--- src/rtl/cmul_frac_pipe.sv ---
// cmul_frac_pipe: 3-stage pipeline computing y = round(x*K/2^S) with a rounding mode carried per sample.
// Define CMUL_FRAC_SAT_EN to saturate out-of-range results; otherwise they wrap to the low W bits.
module cmul_frac_pipe #(
   parameter int W = 5,
   parameter int K = 7,
   parameter int S = 3
) (
   input  logic                clk,
   input  logic                reset,
   input  logic signed [W-1:0] x,
   input  logic [1:0]          mode,
   input  logic                x_valid,
   output logic                x_ready,
   output logic signed [W-1:0] y,
   output logic                y_valid,
   input  logic                y_ready,
   output logic                ovf
);
   localparam int PW = W + 8;
   localparam int QW = W + 9;
   localparam logic signed [PW-1:0] kc   = PW'(K);
   localparam logic signed [QW-1:0] zero = QW'(0);
   localparam logic signed [QW-1:0] half = QW'(2 ** (S - 1));
   localparam logic signed [QW-1:0] frac = QW'(2 ** S - 1);
   localparam logic signed [QW-1:0] ymax = QW'(2 ** (W - 1) - 1);
   localparam logic signed [QW-1:0] ymin = QW'(-(2 ** (W - 1)));
   logic                en, v1, v2, hi, lo;
   logic signed [W-1:0] x1, yn;
   logic [1:0]          m1, m2;
   logic signed [PW-1:0] p2;
   logic signed [QW-1:0] bias, q;
   assign en = y_ready | ~y_valid;
   assign x_ready = en;
   // S1 captures the sample and its mode; S2 forms the exact product at full width
   always_ff @(posedge clk or negedge reset)
      if (!reset) begin
         v1 <= 1'b0;
         x1 <= '0;
         m1 <= '0;
         v2 <= 1'b0;
         p2 <= '0;
         m2 <= '0;
      end else if (en) begin
         v1 <= x_valid;
         x1 <= x;
         m1 <= mode;
         v2 <= v1;
         p2 <= PW'(x1) * kc;
         m2 <= m1;
      end
   // Mode-dependent bias before the arithmetic shift: negative bias-up gives truncation toward zero
   always_comb begin
      bias = m2 == 2'd1 ? zero : m2 == 2'd2 ? half : p2[PW-1] ? frac : zero;
      q = (QW'(p2) + bias) >>> S;
      hi = q > ymax;
      lo = q < ymin;
`ifdef CMUL_FRAC_SAT_EN
      yn = hi ? {1'b0, {(W-1){1'b1}}} : lo ? {1'b1, {(W-1){1'b0}}} : q[W-1:0];
`else
      yn = q[W-1:0];
`endif
   end
   // S3 registers the result and the sticky overflow flag; everything holds while stalled
   always_ff @(posedge clk or negedge reset)
      if (!reset) begin
         y <= '0;
         y_valid <= 1'b0;
         ovf <= 1'b0;
      end else if (en) begin
         y_valid <= v2;
         if (v2) y <= yn;
         if (v2 && (hi || lo)) ovf <= 1'b1;
      end
endmodule

--- config.mk ---
export PLATFORM = ihp-sg13g2
export DESIGN_NAME = cmul_frac_pipe
export DESIGN_NICKNAME = d
export VERILOG_FILES = /design/src/rtl/cmul_frac_pipe.sv
export SDC_FILE = /design/constraint.sdc
export NUM_CORES = 1
export LEC_CHECK = 0
export BUFFER_PORTS_ARGS = -buffer_cell sg13g2_buf_2
export CORE_MARGIN = 20
export CORE_UTILIZATION = 53
export CTS_BUF_LIST = sg13g2_buf_16
export CTS_CLUSTER_SIZE = 7
export DETAILED_ROUTE_END_ITERATION = 12
export PLACE_DENSITY_LB_ADDON = 0.08
export SYNTH_ARGS = -nofsm -noshare
export SYNTH_HDL_FRONTEND = slang
export SYNTH_SLANG_ARGS = --single-unit
export TNS_END_PERCENT = 1
--- constraint.sdc ---
create_clock -name clk -period 1.4 [get_ports clk]
set_input_delay 0.28 -clock clk [delete_from_list [all_inputs] [get_ports clk]]
set_output_delay 0.28 -clock clk [all_outputs]
set_load 0.1 [all_outputs]
==> flow_summary.yaml, run 1 <==
status:
  status: "complete, no violations"
worst_setup_path:
  crit_type: "reg2reg"
  ff2ff_setup_slack_ps: 390
  crit_required_ps: 1400
  cp.arrival_ps: 1020
  crit_top_cell: "buf_1"
  cp-end-kind: "flip-flop"
  path_cells: "nor2b_2 > buf_1 > buf_1 > nand2_1 > o21ai_1"
  rr_endpoint: "p2[2]$_DFFE_PN0P_"
  worst_path_max_delay_cell: "nor2b_2"
  r2r-start: "y_valid$_DFFE_PN0P_"
  worstPathMaxFanout: 8
  critPathMaxStageDelay_ps: 190
  cp-start-kind: "flip-flop"
  worstRegToRegCells: 5
floorplanning:
  num_rows: 17
  io_pins: 19
  tap_cells: 0
  die_area_sq_um: 12000
  design.core.area_sq_um: 4440
  die_w_microns: 109
  die-height_microns: 109
  start_util_pct: 57.6
synthesis:
  synthFlopType: "dfrbpq_1"
  ys_seq_area_share_pct: 49.8
  syn-num-nets: 151
  syn_avg_cell_area_sq_um: 18.3
  synth_top_area_share_pct: 49.8
  synthCells: 140
  ys_ff_latch: 26
  syn_area_sq_um: 2560
  ys_types: 32
  synth_top_cell_by_area: "dfrbpq_1"
  ys_warn_count: 1
  synthTopCellsByArea: "dfrbpq_1 50%, o21ai_1 6.4%, mux2_2 5.5%"
clock_tree:
  cts_setup_buffers: 0
  clock_sinks: 26
  post_cts_resized: 0
  clkTransAtPathRegs_ps: 20
  cts_tree: "done"
  hold_buffers: 0
  clk_latency_ps: 130
  cts_buffers: 5
  clk_path_buf_depth: 2
  htree_levels: 2
  clockRootBuffer: "buf_16"
route:
  post_drt_wl_per_cell_microns: 22.7
  ant_nets: 0
  first_pass_iters: 4
  routed_via_density: 6.28
  drt_iter0_drc: 31
  drc: 0
  via_count: 1061
  postRouteWirelength_microns: 3840
timing:
  finalCriticalPeriod_ps: 1010
  drv_slew: 0
  worstMarginPinSlew_ps: 238
  slew_headroom_pct: 90.5
  timing.fmax_mhz: 985
  hold_viol_final: 0
  drv_fanout: 0
  setup-tns-final_ps: 0
  fin_worst_skew_ps: 1.00
  setup_viol: 0
  fin_crit_sh_pct: 72.5
  rsz0062_at_grt: "no"
place:
  place.gp.congestion: 0.473
  dp_hpwl_microns: 3020
  port-buffer-count: 18
power_and_ir_drop:
  power-per-cell-area_nw_per_um2: 1070
  peakVddDrop_uv: 6390
  p_leak_nw: 114
  total_power_mw: 3.13
layout:
  nets: 180
  n_antenna_cell: 0
  syn_to_final_growth_pct: 13.8
  layout-drive-gt1-share_pct: 22.5
min_path:
  worstHoldStart: "ovf$_DFFE_PN0P_"
  min_to: "ovf$_DFFE_PN0P_"
  worst_hold_path.num_cells: 1
  hp-class: "reg2reg"
grt:
  gr-total-overflow: 0
  grt_pass1_wl_microns: 6380
  grt_util_all_layers_pct: 4.78
  antenna_found_initial: 0
  grt_max_degree: 9
  grt_pass1_vias: 1047
job:
  max_cap_viol_count: 0
[worst max path at each step]
stage,to,slack [ps],start,cells after the start
CTS,p2[2]$_DFFE_PN0P_,370,y_valid$_DFFE_PN0P_,5
finish,p2[2]$_DFFE_PN0P_,390,y_valid$_DFFE_PN0P_,5
floorplan,x_ready,200,y_valid$_DFFE_PN0P_,4
global placement,p2[0]$_DFFE_PN0P_,310,y_ready,6
detailed placement,p2[2]$_DFFE_PN0P_,280,y_ready,6
global route,p2[2]$_DFFE_PN0P_,270,y_valid$_DFFE_PN0P_,5
[cell usage after synthesis (3+ instances only)]
| master | n |
|---|---|
| nand2b_1 | 5 |
| dfrbpq_1 | 26 |
| nor3_1 | 3 |
| nor2_1 | 6 |
| a21o_1 | 5 |
| a21oi_1 | 5 |
| and3_1 | 3 |
| nand2_1 | 14 |
| nand4_1 | 6 |
| inv_1 | 6 |
| mux2_2 | 7 |
| nand3_1 | 7 |
| o21ai_1 | 18 |
[registers in the layout, indices dropped and copies added (netlist names)]
signal,count
p2,8
x1,5
y,5
m1,2
m2,2
ovf,1
v1,1
v2,1
y_valid,1
[where the power goes]
part / internal, mW / switching (mW) / total (mW)
clock network: 0.524 / 0.215 / 0.739
logic: 0.309 / 0.614 / 0.923
registers: 1.33 / 0.134 / 1.47
total: 2.17 / 0.963 / 3.13
[metrics by stage]
step	hold slack (ps)	worst slack [ps]	area (sq um)	cells	util (%)
global placement	271	310	2670	162	60.2
detailed placement	277	277	2670	162	60.2
finish	283	385	2910	169	65.6
CTS	288	372	2910	169	65.6
global route	304	274	2910	169	65.6
floorplan	260	203	2560	140	-
[cell families (layout without fill, tap and decap cells)]
family / Yosys count / after routing / synth area share (%)
simple gates: 59 / 59 / 22.2
compound gates: 30 / 30 / 11.6
flops: 26 / 26 / 49.8
buf+inv: 13 / 42 / 7.80
mux: 9 / 9 / 6.88
xor+xnor: 3 / 3 / 1.70
[placed cells by master (no fill, tap or decap), drive strengths merged, types with 5 or more instances in the layout]
cell / count
nor2: 7
nand3: 7
o21ai: 18
a21o: 5
a21oi: 6
inv: 9
mux2: 9
nand2: 16
dfrbpq: 26
nand2b: 5
nand4: 6
buf: 33
[per-layer routing]
layer,wire length [microns],global-route usage (%)
Metal3,1610,7.42
Metal2,2160,12.4
Metal5,0,0
Metal4,72,0
[layout make-up]
type	count	area [sq um]
flip-flops and latches	26	1270
clock buffers	5	227
repair buffers	28	272
inverters	7	43.5
multi-input cells	101	1090
fillers	226	1530
clock inverters	2	10.9
[critical path: cells and delay by family, from the launching register on]
kind | cells | cell delay, ps
flops | 1 | 170
simple gates | 2 | 280
compound gates | 1 | 50
buf+inv | 2 | 370
No activity file was read; power rests on OpenSTA's default activity.
==> run 2, diff against run 1 <==
Settings changed: CORE_UTILIZATION 53 to 51.
Clock period 1.4 ns to 0.9 ns, I/O delays scaled along.
==> flow_summary.yaml, run 2 (synthesis gave the netlist of run 1 again) <==
timing:
  hold_viol_final: 0
  fin_worst_skew_ps: 2.07
  timing.fmax_mhz: 1140
  rsz0062_at_grt: "yes"
  fin_crit_sh_pct: 97.3
  drv_fanout: 0
  setup_viol: 0
  worst_slack_ps: 24.0
  slew_headroom_pct: 91.4
  finalCriticalPeriod_ps: 876
  drv_slew: 0
  worstMarginPinSlew_ps: 215
  hold_ws_ps: 204
power_and_ir_drop:
  p_sw_share_pct: 30.7
  pwr-share-clk_pct: 22.9
  p_int_mw: 3.50
  power_frac_seq_pct: 45.3
  p_leak_nw: 132
  power-per-cell-area_nw_per_um2: 1640
  p_comb_share_pct: 31.7
  peakVddDrop_uv: 10100
  p_switching_mw: 1.55
worst_setup_path:
  r2r-start: "y_valid$_DFFE_PN0P_"
  crit_type: "reg2out"
  crit_required_ps: 720
  cp.arrival_ps: 700
  critPathLaunch: "y_valid$_DFFE_PN0P_"
  cp-end-kind: "output port"
  cp-start-kind: "flip-flop"
  worstPathMaxFanout: 8
grt:
  grt_pass1_vias: 1122
  antenna_found_initial: 0
  grt_pass1_wl_microns: 6660
  grt_util_all_layers_pct: 4.92
  gr-total-overflow: 0
  grt_max_degree: 9
layout:
  final_common_cell: "dfrbpq_1"
  largest-register: "p2"
  utilization_pct: 64.3
  syn_to_final_growth_pct: 20.6
  nets: 188
  post_layout_nonfiller_instances: 178
  largest_reg_flops: 8
  layout-drive-gt1-share_pct: 30.3
  top_regs: "p2: 8 flops, x1: 5 flops, y: 5 flops"
  n_antenna_cell: 0
  final_cell_mix: "23 x dfrbpq_1, 21 x buf_2, 18 x o21ai_1, 13 x nand2_1"
floorplanning:
  design.core.area_sq_um: 4800
  start_util_pct: 53.3
  io_pins: 19
  die_w_microns: 111
  die_area_sq_um: 12300
  tap_cells: 0
  num_rows: 18
  die-height_microns: 111
min_path:
  hp-class: "in2reg"
  worstHoldStart: "x[0]"
route:
  via_count: 1116
  ant_nets: 0
  postRouteWirelength_microns: 4130
  drt_iter0_drc: 59
  post_drt_wl_per_cell_microns: 23.2
  drc: 0
  routed_via_density: 6.27
  first_pass_iters: 4
place:
  port-buffer-count: 18
  dp_hpwl_microns: 3120
  place.gp.congestion: 0.497
  place_inst: 168
  dp_slack_ps: 13.2
clock_tree:
  hold_buffers: 0
  clock_sinks: 26
  clk_path_buf_depth: 2
  htree_levels: 2
  clk_latency_ps: 140
  clockRootBuffer: "buf_16"
  cts_buffers: 5
  cts_tree: "done"
  clkTransAtPathRegs_ps: 20
status:
  status: "complete, no violations"
job:
  max_cap_viol_count: 0
run 2: repair_timing:
action                                  4_1_cts  5_1_grt
endpoints found under the setup margin        1       10
cloned                                        0        0
gates resized for setup                       1       10
pin swaps                                     0        3
setup buffers                                 2        0
run 2: area by class of cell:
type	count	area [sq um]
Timing Repair Buffer	36	423
Clock buffer	5	227
Clock inverter	3	16.3
Multi-Input combinational cell	101	1100
Inverter	7	43.5
Fill cell	233	1710
Sequential cell	26	1280
run 2: path summary, 6_finish.rpt:
path                                     end  slack, ps  depth (start not counted)
max reg2reg                 y[2]$_DFFE_PN0P_         30                          6
min in group asynchronous  x1[3]$_DFFE_PN0P_        270                          1
max in group asynchronous  p2[1]$_DFFE_PN0P_        380                          2
min reg2reg                  ovf$_DFFE_PN0P_        280                          1
max                                  x_ready         20                          4
min                        x1[0]$_DFFE_PN0P_        200                          3
run 2: power by group through the flow:
stage	clock [mW]	sequential, mW	combinational [mW]
after global placement	0	2.27	1.51
after detailed placement	0	2.29	1.52
after global routing	1.22	2.33	1.71
after floorplan	0	2.70	0.788
after CTS	1.17	2.28	1.54
final	1.16	2.29	1.60
run 2: worst max-delay path: stages, from the launching register on:
cell and delay (ps):
dfrbpq_2 180, nor2b_2 130, inv_4 70, buf_16 90, buf_16 80
run 2: routing by layer:
layer   wire [microns]  track usage, %
Metal2            2240            12.9
Metal3            1690            7.48
Metal4             202               0
Metal5               0               0
run 2: metrics by stage:
step	setup TNS, ps	area, sq um	total power [mW]
CTS	0	3030	5.00
detailed placement	0	2760	3.81
floorplan	-796	2560	3.48
global placement	0	2760	3.78
global route	-106	3090	5.27
finish	0	3090	5.05
==> run 3, diff against run 2 <==
Settings changed: CORE_MARGIN 20 to not set, CORE_UTILIZATION 51 to 53, PLACE_DENSITY set to 0.76, PLACE_DENSITY_LB_ADDON 0.08 to not set.
Clock period 0.9 ns to 1.1 ns, I/O delays scaled along.
==> flow_summary.yaml, run 3 (synthesis gave the netlist of run 1 again) <==
floorplanning:
  die_area_sq_um: 10900
  tap_cells: 0
  die-height_microns: 104
  num_rows: 18
  start_util_pct: 54.4
  design.core.area_sq_um: 4700
  die_w_microns: 104
  io_pins: 19
route:
  drt-metal2-wl_microns: 1930
  wl_metal3_microns: 1560
  drt_iter0_drc: 80
  post_drt_wl_per_cell_microns: 21.4
  drc: 0
  first_pass_iters: 4
  via_count: 1068
  ant_nets: 0
  wl_metal4_microns: 173
  postRouteWirelength_microns: 3660
  routed_via_density: 6.25
min_path:
  worst_hold_path.num_cells: 3
  hp-class: "in2reg"
power_and_ir_drop:
  power-per-cell-area_nw_per_um2: 1360
  total_power_mw: 3.98
  peakVddDrop_uv: 10200
  p_leak_nw: 131
timing:
  rsz0062_at_grt: "no"
  setup_viol: 0
  worst_slack_ps: 127
  fin_worst_skew_ps: 0.880
  slew_headroom_pct: 91.1
  setup-tns-final_ps: 0
  hold_viol_final: 0
  hold_ws_ps: 248
  worstMarginPinSlew_ps: 223
  fin_crit_sh_pct: 88.4
  finalCriticalPeriod_ps: 973
  drv_fanout: 0
  timing.fmax_mhz: 1030
  drv_slew: 0
grt:
  grt_util_all_layers_pct: 5.08
  grt_pass1_vias: 1055
  gr-total-overflow: 0
  antenna_found_initial: 0
  grt_max_degree: 9
  grt_pass1_wl_microns: 6110
worst_setup_path:
  worstPathMaxFanout: 7
  worstRegToRegCells: 5
  cp.arrival_ps: 980
  crit_required_ps: 1100
  cp-end-kind: "flip-flop"
  crit_type: "reg2reg"
  cp-start-kind: "flip-flop"
layout:
  top_regs: "p2: 8 flops, x1: 5 flops, y: 5 flops"
  largest_reg_flops: 8
  n_antenna_cell: 0
  final_common_cell: "dfrbpq_1"
  layout-drive-gt1-share_pct: 22.8
  nets: 181
  post_layout_nonfiller_instances: 171
  final_cell_mix: "25 x dfrbpq_1, 18 x o21ai_1, 17 x buf_2, 14 x nand2_1, 11 x buf_1"
  largest-register: "p2"
  fillers: 242
  syn_to_final_growth_pct: 14.4
clock_tree:
  cts_tree: "done"
  cts_buffers: 5
  htree_levels: 2
  clock_sinks: 26
  clk_latency_ps: 130
  clk_path_buf_depth: 2
  cts_setup_buffers: 0
  post_cts_resized: 0
  clkTransAtPathRegs_ps: 20
  hold_buffers: 0
  clockRootBuffer: "buf_16"
place:
  port-buffer-count: 18
  dp_hpwl_microns: 2910
  place.gp.congestion: 0.480
  dp_slack_ps: 80.5
  place_inst: 163
job:
  max_cap_viol_count: 0
status:
  status: "complete, no violations"
run 3: area by class of cell:
cell class / count / area, sq um / share of cell area, %
flip-flops and latches: 26 / 1280 / 43.6
inverters: 7 / 43.5 / 1.49
repair buffers: 29 / 279 / 9.55
clock buffers: 5 / 227 / 7.75
multi-input cells: 101 / 1090 / 37.1
clock inverters: 3 / 16.3 / 0.558
run 3: path summary, 6_finish.rpt:
check | start | endpoint | slack, ps
max in group asynchronous | reset | ovf$_DFFE_PN0P_ | 490
min in group asynchronous | reset | p2[5]$_DFFE_PN0P_ | 320
worst min register to register | ovf$_DFFE_PN0P_ | ovf$_DFFE_PN0P_ | 280
worst min-delay path | x[0] | x1[0]$_DFFE_PN0P_ | 250
worst max-delay path | y_valid$_DFFE_PN0P_ | p2[2]$_DFFE_PN0P_ | 130
worst max register to register | y_valid$_DFFE_PN0P_ | p2[2]$_DFFE_PN0P_ | 130
run 3: critical path, stage by stage (launching register included):
cell and delay (ps):
dfrbpq_2 180, nor2b_2 200, buf_1 180, buf_1 170
nand2_1 80, o21ai_1 40
run 3: per-layer routing:
metal	track usage, %	part of all wire (%)	up-vias
Metal1	-	-	578
Metal2	13.5	53	458
Metal3	7.55	43	32
Metal4	0	4.7	0
Metal5	0	0	-
run 3: power by group:
group / total, mW / internal, mW / switching, mW
Combinational: 1.16 / 0.395 / 0.767
Clock: 0.939 / 0.670 / 0.269
Sequential: 1.88 / 1.70 / 0.178
run 3: metrics by stage:
| stage | util, % | instance area [sq um] |
|---|---|---|
| finish | 62.2 | 2930 |
| global route | 62.2 | 2930 |
| detailed placement | 57.1 | 2680 |
| floorplan | - | 2560 |
| CTS | 62.2 | 2930 |
| global placement | 57.1 | 2680 |
